===== config.mk =====
export PLATFORM = ihp-sg13g2
export DESIGN_NAME = multicycle_cu
export DESIGN_NICKNAME = d
export VERILOG_FILES = /design/src/rtl/multicycle_cu.sv
export SDC_FILE = /design/constraint.sdc
export NUM_CORES = 1
export LEC_CHECK = 0
export ABC_AREA = 1
export BUFFER_PORTS_ARGS = -buffer_cell sg13g2_buf_2
export CORE_MARGIN = 20
export CORE_UTILIZATION = 50
export CTS_CLUSTER_SIZE = 8
export DETAILED_ROUTE_END_ITERATION = 12
export PLACE_DENSITY = 0.82
export SYNTH_ARGS = -nofsm -noshare
export SYNTH_HDL_FRONTEND = slang
export SYNTH_SLANG_ARGS = --single-unit

===== constraint.sdc =====
create_clock -name clk -period 1.3 [get_ports clk]
set_input_delay 0.13 -clock clk [delete_from_list [all_inputs] [get_ports clk]]
set_output_delay 0.13 -clock clk [all_outputs]
set_load 0.05 [all_outputs]

===== src/rtl/multicycle_cu.sv =====
// Multi-cycle control unit: sequences FETCH/DECODE/EXEC/MEM/WB against a
// variable-latency memory port and counts retired instructions.
module multicycle_cu #(
    parameter int unsigned ALU_OP_W = 3,
    parameter int unsigned CNT_W    = 32
) (
    input  logic                clk,
    input  logic                rst,
    input  logic [31:0]         inst,
    input  logic                zero,
    input  logic                mem_ready,
    output logic                mem_req,
    output logic                mem_we,
    output logic                ir_we,
    output logic                pc_we,
    output logic [1:0]          pc_src,
    output logic [ALU_OP_W-1:0] alu_op,
    output logic                alu_src_imm,
    output logic                reg_we,
    output logic [1:0]          reg_dst,
    output logic [1:0]          wb_src,
    output logic                illegal,
    output logic [CNT_W-1:0]    retired
);

    typedef enum logic [2:0] {
        S_FETCH, S_DECODE, S_EXEC, S_MEM, S_WB
    } state_t;

    typedef enum logic [3:0] {
        C_R, C_J, C_JAL, C_BEQ, C_BNE, C_ADDI, C_ANDI, C_ORI, C_LUI, C_LW, C_SW, C_ILL
    } iclass_t;

    state_t            state_q, state_d;
    iclass_t           cls;
    logic              retire;
    logic [CNT_W-1:0]  retired_q, retired_d;

    always_comb begin
        cls = C_ILL;
        unique case (inst[31:26])
            6'h00:        cls = C_R;
            6'h02:        cls = C_J;
            6'h03:        cls = C_JAL;
            6'h04:        cls = C_BEQ;
            6'h05:        cls = C_BNE;
            6'h08, 6'h09: cls = C_ADDI;
            6'h0C:        cls = C_ANDI;
            6'h0D:        cls = C_ORI;
            6'h0F:        cls = C_LUI;
            6'h23:        cls = C_LW;
            6'h2B:        cls = C_SW;
            default:      cls = C_ILL;
        endcase
    end

    always_ff @(posedge clk or posedge rst) begin
        if (rst) begin
            state_q   <= S_FETCH;
            retired_q <= '0;
        end else begin
            state_q   <= state_d;
            retired_q <= retired_d;
        end
    end

    always_comb begin
        state_d = state_q;
        retire  = 1'b0;
        unique case (state_q)
            S_FETCH: begin
                if (mem_ready) state_d = S_DECODE;
            end
            S_DECODE: begin
                if (cls == C_J || cls == C_JAL) begin
                    retire  = 1'b1;
                    state_d = S_FETCH;
                end else if (cls == C_ILL) begin
                    state_d = S_FETCH;
                end else begin
                    state_d = S_EXEC;
                end
            end
            S_EXEC: begin
                if (cls == C_BEQ || cls == C_BNE) begin
                    retire  = 1'b1;
                    state_d = S_FETCH;
                end else if (cls == C_LW || cls == C_SW) begin
                    state_d = S_MEM;
                end else begin
                    state_d = S_WB;
                end
            end
            S_MEM: begin
                if (mem_ready) begin
                    if (cls == C_SW) begin
                        retire  = 1'b1;
                        state_d = S_FETCH;
                    end else begin
                        state_d = S_WB;
                    end
                end
            end
            S_WB: begin
                retire  = 1'b1;
                state_d = S_FETCH;
            end
            default: state_d = S_FETCH;
        endcase
        retired_d = retire ? retired_q + CNT_W'(1) : retired_q;
    end

    always_comb begin
        mem_req     = 1'b0;
        mem_we      = 1'b0;
        ir_we       = 1'b0;
        pc_we       = 1'b0;
        pc_src      = 2'd0;
        alu_op      = '0;
        alu_src_imm = 1'b0;
        reg_we      = 1'b0;
        reg_dst     = 2'd0;
        wb_src      = 2'd0;
        illegal     = 1'b0;
        // Reset forces the idle fetch request regardless of mem_ready.
        if (rst) begin
            mem_req = 1'b1;
        end else begin
            if (state_q == S_EXEC || state_q == S_MEM || state_q == S_WB) begin
                unique case (cls)
                    C_R:               alu_op = ALU_OP_W'(4);
                    C_ADDI, C_LW, C_SW: begin
                        alu_op      = ALU_OP_W'(0);
                        alu_src_imm = 1'b1;
                    end
                    C_ANDI: begin
                        alu_op      = ALU_OP_W'(2);
                        alu_src_imm = 1'b1;
                    end
                    C_ORI: begin
                        alu_op      = ALU_OP_W'(3);
                        alu_src_imm = 1'b1;
                    end
                    C_BEQ, C_BNE:      alu_op = ALU_OP_W'(1);
                    default:           alu_op = '0;
                endcase
            end
            unique case (state_q)
                S_FETCH: begin
                    mem_req = 1'b1;
                    if (mem_ready) begin
                        ir_we = 1'b1;
                        pc_we = 1'b1;
                    end
                end
                S_DECODE: begin
                    if (cls == C_J || cls == C_JAL) begin
                        pc_we  = 1'b1;
                        pc_src = 2'd2;
                    end
                    if (cls == C_JAL) begin
                        reg_we  = 1'b1;
                        reg_dst = 2'd2;
                        wb_src  = 2'd3;
                    end
                    if (cls == C_ILL) illegal = 1'b1;
                end
                S_EXEC: begin
                    if ((cls == C_BEQ && zero) || (cls == C_BNE && !zero)) begin
                        pc_we  = 1'b1;
                        pc_src = 2'd1;
                    end
                end
                S_MEM: begin
                    mem_req = 1'b1;
                    mem_we  = (cls == C_SW);
                end
                S_WB: begin
                    reg_we  = 1'b1;
                    reg_dst = (cls == C_R) ? 2'd1 : 2'd0;
                    if (cls == C_LW)       wb_src = 2'd1;
                    else if (cls == C_LUI) wb_src = 2'd2;
                end
                default: ;
            endcase
        end
    end

    assign retired = retired_q;

endmodule


==> impl_metrics.csv, run 1 <==
group,metric,value,unit
synthesis,synth_commonest_cells,"nand2_1, dfrbpq_1, inv_1, nor2_1, xnor2_1",
clocking,cts_buffer_depth,2,
routing,wl_per_cell,21.6,µm
layout,nets,400,
pwr,seq_power_share,54.9,%
floorplanning,dieArea,0.0155,mm²
synthesis,synth_fp_nets,275,
placement,gp_congestion,0.491,
floorplanning,ioPinCount,84,
synthesis,ys_seq_elements,35,
sta,finalClockSkew,8.77,ps
global_route,grt_pass1_vias,1919,
clocking,cts-buffers-inserted,9,
pwr,p_leak,140,nW
outcome,failed_checks,"setup timing",
floorplanning,core,0.00667,mm²
floorplanning,fp.dieW,124,µm
synthesis,synth_top_area_share,48.1,%
global_route,grt_pass1_wl,11900,µm
run,cap_violations,0,
clocking,root_buffer,"buf_4",
global_route,track_usage,6.82,%
placement,dp.final_hpwl,5910,µm
critical_path,worst-path-max-fanout,3,
clocking,worstSkewPairLatency,230,ps
pwr,sw_frac_of_total,27.3,%
outcome,status,"complete, but fails checks",
sta,finalWorstSetupSlack,-5.09,ps
sta,slew_violations,0,
critical_path,required,1400,ps
synthesis,synth_top_area_cell,"dfrbpq_1",
routing,wl,7970,µm
critical_path,startpoint_type,"register",
routing,dr.pass1.iters,4,
placement,place_ws,-11.2,ps
synthesis,synth_most_common_cell,"nand2_1",
floorplanning,start_util,53.4,%
min_path,min_path_type,"input port to register",
sta,tightest_slew,225,ps
pwr,power_density,608,mW/mm²
routing,detail_route.iter0.violations,125,
layout,area_growth,38.1,%
sta,max_slew_margin,91.0,%
routing,drtAntennaViolNets,0,
floorplanning,nWellTaps,0,
layout,fin_area,0.00492,mm²
global_route,overflow,0,
pwr,pwr-share-comb,26.7,%
synthesis,ys.warnings.count,1,
synthesis,synth_area_per_cell,14.9,µm²
critical_path,r2r_slack,-5,ps
synthesis,ys_top_cells_by_area,"dfrbpq_1, nand2_1, xnor2_1",
sta,hold-worst-slack,148,ps
floorplanning,die_h,124,µm
sta,period_minus_slack,1310,ps
clocking,clkTransAtPathRegs,50,ps
routing,metal2_length,4730,µm
layout,final_cells,369,
placement,numPlacedInstances,328,
sta,drv_fanout,0,
synthesis,syn_area,0.00356,mm²
synthesis,yosysUniqueCellTypes,25,
synthesis,seq_area_frac_synth,48.1,%
layout,diodes,0,
pwr,vdd_ir_drop_max,8.46,mV
pwr,p_sw,0.817,mW
sta,grt_setup_unrepaired,"true",
critical_path,critPathCaptureType,"register",
global_route,antenna_found_initial,0,
routing,highest_layer,"Metal4",
clocking,clock-sinks,35,
placement,post_dp_cell_area,0.00438,mm²
routing,wl_metal3,2990,µm
layout,drive_above_1_share,37.1,%
synthesis,synthCells,239,
routing,route.detailed.drc,0,
critical_path,worstPathArrival,1410,ps
critical_path,critPathKind,"register to register",
sta,fin_crit_sh,100,%
routing,via_count,1979,
global_route,grt_max_degree,9,
sta,setup_violations,1,
sta,fmax,0.766,GHz
placement,io_buffers,57,
clocking,cts_tree,"built",
routing,dr_wl_metal4,248,µm
synthesis,synthFlopType,"dfrbpq_1",
pwr,power.share.clock,18.4,%
floorplanning,rows,21,
pwr,intPower,2.17,mW
routing,vias_per_cell,5.36,
sta,hold_violations,0,
clocking,h-tree-depth,3,
## routing by layer
layer / global-route usage (%) / vias up
Metal1: - / 1052
Metal2: 18.7 / 880
Metal3: 9.72 / 47
Metal4: 0 / 0
Metal5: 0 / -
## power groups by stage
stage	logic, mW	clock network (mW)	registers [mW]
6_report	0.797	0.551	1.64
5_1_grt	0.856	0.603	1.65
4_1_cts	0.661	0.557	1.63
3_5_place_dp	0.647	0	1.64
3_3_place_gp	0.631	0	1.64
2_1_floorplan	0.335	0	1.72
## final timing paths
path,start,endpoint,cells after the start
setup reg to reg,retired[8],retired[28],10
max in group asynchronous,rst,retired[22],4
hold / removal,mem_ready,state_q[2],3
min in group asynchronous,rst,retired[24],3
hold reg to reg,retired[29],retired[29],1
setup / recovery,retired[8],retired[28],10
## flip-flops by register name, summed over array words and instances (netlist names)
signal   cells
retired     32
state_q      3
## area by class of cell
| class | count | area [µm²] |
|---|---|---|
| inverters | 36 | 214 |
| flip-flops and latches | 35 | 1740 |
| repair buffers | 115 | 1040 |
| clock buffers | 11 | 145 |
| clock inverters | 5 | 27.2 |
| multi-input cells | 167 | 1750 |
| fillers | 313 | 1750 |
## per-stage QoR
stage	power (mW)	TNS (ps)	utilization, %
floorplan	2.05	-12.8	-
global placement	2.27	0	65.7
detailed placement	2.29	-11.2	65.7
CTS	2.85	-17.4	69.6
global route	3.11	-675	73.8
finish	2.99	-5.09	73.8
## worst max-delay path, cell delays in order (launching register included)
cell and delay, ps:
dfrbpq_2 190, nand2_2 60, nor2_2 70, nand2_2 80
buf_2 90, nor3_2 70, nand4_1 120, nor3_1 130
nand4_1 170, buf_1 110, xnor2_1 80
## logic make-up (layout without fill, tap and decap cells)
| logic type | count (synthesis) | after routing | synth area share, % |
|---|---|---|---|
| flops | 35 | 35 | 48.1 |
| xor+xnor | 23 | 23 | 9.37 |
| buf+inv | 37 | 167 | 6.06 |
| compound gates | 16 | 16 | 4.07 |
| simple gates | 128 | 128 | 32.4 |
## repair_timing
action,4_1_cts,5_1_grt
pin swaps,5,17
setup buffers,6,20
gates resized for setup,11,33
hold buffers,0,0
endpoints found under the setup margin,7,30
## layout by cell type (no fill, tap or decap), types with 2 or more instances in the layout
cell type	instances
xor2_1	6
o21ai_1	4
xnor2_1	17
buf_2	58
nand2_1	26
nand2b_1	2
dfrbpq_1	20
nand4_1	7
nand2_2	14
buf_4	12
inv_2	4
buf_8	5
nor3_2	11
nand3_1	16
a21oi_1	11
inv_4	2
dfrbpq_2	15
nor4_1	3
buf_1	51
nor2_2	9
nor3_1	3
and3_1	2
nor2_1	19
nor2b_1	7
nor2b_2	4
inv_1	35
No activity file was read; power rests on OpenSTA's default activity.
==> run 2: changes to the inputs <==
--- a/config.mk
+++ b/config.mk
@@ -5,13 +5,13 @@
 export SDC_FILE = /design/constraint.sdc
 export NUM_CORES = 1
 export LEC_CHECK = 0
-export ABC_AREA = 1
 export BUFFER_PORTS_ARGS = -buffer_cell sg13g2_buf_2
 export CORE_MARGIN = 20
 export CORE_UTILIZATION = 50
 export CTS_CLUSTER_SIZE = 8
 export DETAILED_ROUTE_END_ITERATION = 12
 export PLACE_DENSITY = 0.82
+export SETUP_SLACK_MARGIN = 0.5
 export SYNTH_ARGS = -nofsm -noshare
 export SYNTH_HDL_FRONTEND = slang
 export SYNTH_SLANG_ARGS = --single-unit
==> run 2 against run 1 <==
The run still ends with setup timing unresolved. Non-clock buffer count grew 44. Sequential power down 5%. Die area fell by 0.76%. Maximum frequency down 9.9%. Register-to-register slack lost 140 ps. Area after synthesis is 1.1% lower. First-iteration DRC count rose to 2.8 times the previous value. Sequential share of layout area shrank 7.0 points. Critical path depth down 1. Sequential cell count unchanged. Clock skew up 6.8 ps. Synthesized cell count fell by 13%.
==> impl_metrics.csv, run 2 <==
group,metric,value,unit
routing,wl,12800,µm
sta,fmax,0.690,GHz
floorplanning,ioPinCount,84,
pwr,p_sw,0.685,mW
clocking,clock-sinks,35,
layout,drive_above_1_share,48.0,%
pwr,seq_power_share,54.1,%
synthesis,synth_commonest_cells,"dfrbpq_1, xnor2_1, inv_1, nor2_1, nand2_1",
pwr,p_leak,112,nW
placement,io_buffers,57,
critical_path,required,1390,ps
synthesis,synthCells,208,
critical_path,critPathCaptureType,"register",
synthesis,synth_area_per_cell,16.9,µm²
clocking,clkTransAtPathRegs,50,ps
routing,metal2_length,6490,µm
sta,hold_violations,0,
sta,setup_tns,-2480,ps
clocking,cts_tree,"built",
synthesis,synth_comb_area_leader,"simple AND/OR/NAND/NOR gates",
sta,finalWorstSetupSlack,-149,ps
routing,highest_layer,"Metal5",
layout,area_growth,73.4,%
outcome,status,"complete, but fails checks",
sta,fin_crit_sh,111,%
sta,period_minus_slack,1450,ps
critical_path,startpoint_type,"register",
clocking,root_buffer,"buf_4",
sta,finalClockSkew,15.6,ps
global_route,overflow,0,
clocking,h-tree-depth,3,
synthesis,synth_top_area_share,48.7,%
routing,wl_metal3,4500,µm
synthesis,ys_top_cells_by_area,"dfrbpq_1, xnor2_1, xor2_1",
min_path,min_path_type,"input port to register",
routing,dr_wl_metal4,1740,µm
pwr,pwr-share-comb,26.1,%
floorplanning,dieArea,0.0154,mm²
sta,setup_violations,42,
pwr,power_density,470,mW/mm²
clocking,cts-buffers-inserted,9,
critical_path,r2r_start,"state_q[2]",
layout,multiInputGateArea,0.00183,mm²
layout,post-route-util,92.1,%
clocking,cts_hold_buf,0,
floorplanning,core,0.00663,mm²
layout,area.sequential,0.00173,mm²
synthesis,synth_compound_area_share,6.18,%
synthesis,synth_fp_nets,244,
synthesis,synthSimpleGateAreaFrac,26.9,%
synthesis,ys_seq_elements,35,
synthesis,ys.warnings.count,1,
floorplanning,rows,21,
synthesis,synth-xor-area-share,13.2,%
routing,vias_per_cell,6.63,
global_route,grt_pass1_vias,2072,
synthesis,synthFlopType,"dfrbpq_1",
critical_path,critPathKind,"register to register",
routing,wl_per_cell,33.9,µm
floorplanning,fp.dieW,124,µm
routing,dr.pass1.iters,4,
pwr,vdd_ir_drop_max,4.50,mV
global_route,grt_max_degree,9,
layout,nets,408,
critical_path,worst-path-max-fanout,3,
routing,drtAntennaViolNets,0,
sta,drv_fanout,0,
pwr,sw_frac_of_total,23.9,%
synthesis,yosysUniqueCellTypes,32,
routing,detail_route.iter0.violations,351,
pwr,intPower,2.19,mW
sta,max_slew_margin,91.3,%
placement,gp_congestion,0.535,
synthesis,seq_area_frac_synth,48.7,%
sta,tightest_slew,218,ps
clocking,worstSkewPairLatency,230,ps
layout,final_common_cell,"buf_2",
placement,dp.final_hpwl,5900,µm
sta,hold-worst-slack,118,ps
sta,grt_setup_unrepaired,"true",
routing,via_count,2499,
critical_path,worstPathArrival,1540,ps
floorplanning,start_util,53.1,%
layout,diodes,0,
global_route,track_usage,8.43,%
synthesis,syn_area,0.00352,mm²
critical_path,crit_start,"state_q[2]",
synthesis,synth_most_common_cell,"dfrbpq_1",
placement,place_ws,-95.8,ps
sta,slew_violations,0,
layout,final_cell_mix,"buf_2, buf_1, buf_8, dfrbpq_1, xnor2_1",
run,cap_violations,0,
floorplanning,die_h,124,µm
outcome,failed_checks,"setup timing",
min_path,hp-start,"mem_ready",
global_route,grt_pass1_wl,14500,µm
pwr,power.total,2.87,mW
synthesis,synth_top_area_cell,"dfrbpq_1",
routing,route.detailed.drc,0,
layout,largest_reg_flops,32,
clocking,cts_buffer_depth,2,
pwr,power.share.clock,19.8,%
global_route,antenna_found_initial,0,
floorplanning,nWellTaps,0,
synthesis,synthMuxAreaShare,0,%
layout,n_fill_cell,153,
[run 2: cell count changes in the layout (fill, tap and decap cells not counted), sizes merged, moves of 6 or more]
cell and delta:
inv -19, o21ai +7, nand3 -6, a21oi -8
nand2b +7, and4 +9, nor2 -12, nand2 -27
buf +44
[run 2: critical path, stage by stage (launching register included)]
cell and delay, ps:
dfrbpq_2 220, inv_4 40, nand4_1 170, o21ai_1 230, buf_2 140, buf_1 80, o21ai_1 100, buf_1 110
nor3_2 110, xor2_1 130
[run 2: area by class of cell]
type	count	share of cell area [%]
Clock buffer	11	2.38
Clock inverter	5	0.446
Inverter	17	2.26
Multi-Input combinational cell	150	30.0
Sequential cell	35	28.4
Timing Repair Buffer	159	36.5
[run 2: path summary, 6_finish.rpt]
kind	endpoint	slack (ps)	depth (start not counted)
min in group asynchronous	retired[12]	410	3
min reg2reg	retired[31]	280	1
max	retired[10]	-150	9
max reg2reg	retired[10]	-150	9
min	state_q[0]	120	2
max in group asynchronous	retired[27]	810	3
[run 2: routing by layer]
| metal | vias to the layer above | GRT usage [%] |
|---|---|---|
| Metal2 | 1200 | 23.5 |
| Metal3 | 218 | 11.7 |
| Metal1 | 1070 | - |
| Metal4 | 11 | 0.0907 |
| Metal5 | - | 0 |
[run 2: per-stage QoR]
stage                     std cells  area (µm²)
after global placement          311        4490
after detailed placement        311        4490
after global routing            377        6110
final                           377        6110
after CTS                       355        5420
after floorplan                 208        3740
[run 2: what timing repair did]
action | CTS | global route
cloned | 0 | 0
resized for setup | 91 | 64
setup buffers | 28 | 22
endpoints found under the setup margin | 59 | 63
pin swaps | 37 | 22
[run 2: logic make-up after synthesis]
group,after synthesis
simple gates,97
flops,35
xor+xnor,32
buf+inv,23
compound gates,21
[run 2: power by group through the flow]
stage,Sequential (mW),Clock [mW],Combinational (mW)
finish,1.55,0.568,0.749
global route,1.56,0.610,0.787
CTS,1.55,0.540,0.552
detailed placement,1.57,0,0.434
global placement,1.57,0,0.428
floorplan,1.69,0,0.175
==> run 3: changes to the inputs <==
--- a/config.mk
+++ b/config.mk
@@ -12,6 +12,7 @@
 export DETAILED_ROUTE_END_ITERATION = 12
 export PLACE_DENSITY = 0.82
 export SETUP_SLACK_MARGIN = 0.5
+export SKIP_LAST_GASP = 1
 export SYNTH_ARGS = -nofsm -noshare
 export SYNTH_HDL_FRONTEND = slang
 export SYNTH_SLANG_ARGS = --single-unit
==> constraint.sdc (replaced) <==
create_clock -name clk -period 1.3 [get_ports clk]
set_input_delay 0.26 -clock clk [delete_from_list [all_inputs] [get_ports clk]]
set_output_delay 0.26 -clock clk [all_outputs]
set_load 0.05 [all_outputs]
==> run 3 against run 2 <==
The run now fails in global routing (5_1_grt). Area after synthesis did not move. Synthesized cell count did not move.
==> impl_metrics.csv, run 3 <==
group,metric,value,unit
synthesis,yosysUniqueCellTypes,32,
synthesis,ys_top_cells_by_area,"dfrbpq_1, xnor2_1, xor2_1",
synthesis,synth_area_per_cell,16.9,µm²
placement,gp_congestion,0.530,
clocking,clock-sinks,35,
outcome,error,"[ERROR DPL-0038] Utilization greater than 100%, impossible to legalize",
synthesis,synth_most_common_cell,"dfrbpq_1",
synthesis,synthCells,208,
clocking,cts-buffers-inserted,9,
clocking,root_buffer,"buf_4",
floorplanning,start_util,53.1,%
clocking,h-tree-depth,3,
floorplanning,die_h,124,µm
floorplanning,rows,21,
sta,worstEndpointType,"primary output",
synthesis,ys_seq_elements,35,
outcome,lastStage,"global routing (5_1_grt)",
outcome,status,"aborted with a tool error",
synthesis,synth_top_area_share,48.7,%
synthesis,seq_area_frac_synth,48.7,%
synthesis,ys.warnings.count,1,
synthesis,synthFlopType,"dfrbpq_1",
clocking,cts_hold_buf,0,
synthesis,syn_area,0.00352,mm²
placement,io_buffers,57,
clocking,cts_buffer_depth,2,
global_route,grt_max_degree,9,
synthesis,synth_commonest_cells,"dfrbpq_1, xnor2_1, inv_1, nor2_1, nand2_1",
floorplanning,fp.dieW,124,µm
synthesis,synth_top_area_cell,"dfrbpq_1",
floorplanning,ioPinCount,84,
placement,dp.final_hpwl,6180,µm
sta,crit_endpoint,"reg_we",
synthesis,synth_fp_nets,244,
## run 3: repair_timing
| item | CTS |
|---|---|
| setup buffers | 34 |
| endpoints found under the setup margin | 93 |
| pin swaps | 35 |
| gates resized for setup | 183 |
## run 3: kinds of logic after synthesis
group	synth area share, %
flip-flops	48.7
XOR/XNOR	13.2
AND/OR/NAND/NOR	26.9
buffers and inverters	5.10
AO/OA/AOI/OAI	6.18
## run 3: per-stage QoR
| stage | area, µm² | setup slack [ps] | hold WS [ps] | instances |
|---|---|---|---|---|
| 4_1_cts | 6220 | -95.0 | 207 | 369 |
| 3_5_place_dp | 4590 | -166 | 278 | 319 |
| 2_1_floorplan | 3740 | -125 | 345 | 208 |
| 3_3_place_gp | 4590 | -119 | 265 | 319 |
==> run 4: changes to the inputs <==
--- a/config.mk
+++ b/config.mk
@@ -7,11 +7,9 @@
 export LEC_CHECK = 0
 export BUFFER_PORTS_ARGS = -buffer_cell sg13g2_buf_2
 export CORE_MARGIN = 20
-export CORE_UTILIZATION = 50
-export CTS_CLUSTER_SIZE = 8
+export CORE_UTILIZATION = 35
 export DETAILED_ROUTE_END_ITERATION = 12
-export PLACE_DENSITY = 0.82
-export SETUP_SLACK_MARGIN = 0.5
+export PLACE_DENSITY_LB_ADDON = 0.15
 export SKIP_LAST_GASP = 1
 export SYNTH_ARGS = -nofsm -noshare
 export SYNTH_HDL_FRONTEND = slang
==> run 4 against run 3 <==
The flow now finishes, with violations (setup timing).
==> impl_metrics.csv, run 4 (same netlist as run 2, synthesis figures left out) <==
group,metric,value,unit
min_path,holdPathEnd,"state_q[0]",
global_route,antenna_found_initial,0,
layout,largest_reg_flops,32,
placement,place_ws,-159,ps
layout,area_growth,56.5,%
routing,wl_metal3,3630,µm
critical_path,r2r_cells,8,
routing,drtAntennaViolNets,0,
sta,finalWorstSetupSlack,-95.4,ps
clocking,h-tree-depth,3,
floorplanning,ioPinCount,84,
sta,finalClockSkew,10.5,ps
routing,vias_per_cell,5.25,
layout,nets,410,
floorplanning,fp.dieW,140,µm
floorplanning,core,0.00943,mm²
critical_path,path_cells,"inv_4 > nand4_1 > or4_1 > nor2_2 > or3_2 > buf_8",
routing,dr.pass1.iters,4,
clocking,cts_hold_buf,0,
layout,fin_area,0.00552,mm²
routing,metal2_length,4510,µm
floorplanning,rows,25,
critical_path,r2r_slack,0,ps
routing,wl_per_cell,22.3,µm
layout,drive_above_1_share,38.0,%
critical_path,reg2reg_to,"retired[10]",
critical_path,slowest_stage,"or4_1",
global_route,grt_pass1_vias,2051,
sta,fmax,0.717,GHz
sta,period_minus_slack,1400,ps
critical_path,worstPathArrival,1140,ps
pwr,pwr-share-comb,19.7,%
floorplanning,dieArea,0.0197,mm²
clocking,clkTransAtPathRegs,50,ps
pwr,sw_frac_of_total,22.6,%
min_path,min_path_type,"input port to register",
clocking,clock-sinks,35,
min_path,hp-start,"mem_ready",
critical_path,max_stage_delay,250,ps
sta,max_slew_margin,90.8,%
routing,wl,8460,µm
global_route,overflow,0,
outcome,status,"complete, but fails checks",
routing,route.detailed.drc,0,
layout,diodes,0,
pwr,p_sw,0.590,mW
critical_path,worst-path-buf-inv,2,
layout,final_cell_mix,"buf_1, buf_2, dfrbpq_1, xnor2_1, buf_8",
sta,slew_violations,0,
global_route,grt_pass1_wl,13000,µm
critical_path,cp_top_family,"simple AND/OR/NAND/NOR gates",
sta,fin_crit_sh,107,%
clocking,root_buffer,"buf_4",
min_path,worstHoldPathCells,2,
clocking,cts-buffers-inserted,9,
pwr,vdd_ir_drop_max,5.67,mV
floorplanning,die_h,140,µm
pwr,power.share.clock,20.7,%
sta,drv_fanout,0,
routing,via_count,1991,
sta,tightest_slew,230,ps
clocking,cts_tree,"built",
pwr,power_density,473,mW/mm²
clocking,cts_buffer_depth,2,
floorplanning,nWellTaps,0,
pwr,seq_power_share,59.6,%
placement,dp.final_hpwl,6270,µm
placement,gp_congestion,0.506,
placement,io_buffers,57,
sta,hold_violations,0,
layout,final_common_cell,"buf_1",
placement,post_dp_cell_area,0.00458,mm²
global_route,track_usage,5.85,%
critical_path,critPathCaptureType,"primary output",
run,cap_violations,0,
floorplanning,start_util,37.3,%
clocking,worstSkewPairLatency,220,ps
pwr,intPower,2.02,mW
critical_path,worst-path-max-fanout,3,
sta,grt_setup_unrepaired,"true",
sta,setup_violations,10,
outcome,failed_checks,"setup timing",
routing,detail_route.iter0.violations,127,
pwr,p_leak,285,nW
critical_path,r2r_start,"state_q[0]",
global_route,grt_max_degree,9,
critical_path,startpoint_type,"register",
routing,dr_wl_metal4,321,µm
pwr,power.total,2.61,mW
critical_path,critPathKind,"register to primary output",
sta,setup_tns,-502,ps
critical_path,required,1040,ps
[run 4: worst register-to-register path: stages, from the launching register on]
cell and delay [ps]:
dfrbpq_2 240, buf_1 90, nor2b_2 100, a22oi_1 90
o21ai_1 150, buf_1 120, o21ai_1 130, nor3_2 130
xor2_1 120
[run 4: cell type report]
type / instances / area, µm²
clock buffers: 11 / 145
clock inverters: 5 / 27.2
fillers: 529 / 3920
inverters: 17 / 129
multi-input cells: 150 / 1820
flip-flops and latches: 35 / 1730
repair buffers: 161 / 1670
[run 4: metal layers]
metal,GRT usage [%],vias up,part of all wire [%]
Metal1,-,1080,-
Metal2,14.5,858,53
Metal3,9.47,53,43
Metal4,0,0,3.8
Metal5,0,-,0
[run 4: through the flow]
| step | hold slack, ps | std cells | util (%) |
|---|---|---|---|
| after floorplan | 343 | 208 | - |
| after global placement | 267 | 324 | 48.6 |
| after detailed placement | 280 | 324 | 48.6 |
| after CTS | 205 | 364 | 54.6 |
| after global routing | 217 | 379 | 58.5 |
| final | 220 | 379 | 58.5 |
[run 4: power groups by stage]
stage,Sequential (mW),Combinational (mW),Clock (mW)
after floorplan,1.69,0.161,0
after global placement,1.56,0.434,0
after detailed placement,1.57,0.437,0
after CTS,1.55,0.467,0.560
after global routing,1.56,0.554,0.594
final,1.55,0.513,0.540
[run 4: worst max-delay path by stage]
stage	start	end	cells after the start
final	state_q[2]	pc_we	6
after global routing	state_q[2]	pc_we	6
after CTS	state_q[2]	pc_we	6
after detailed placement	inst[28]	retired[4]	8
after global placement	inst[28]	retired[4]	8
after floorplan	state_q[0]	pc_we	5
[run 4: timing repair]
action,4_1_cts,5_1_grt
gates resized for setup,44,42
setup buffers,26,21
endpoints found under the setup margin,20,47
pin swaps,14,35
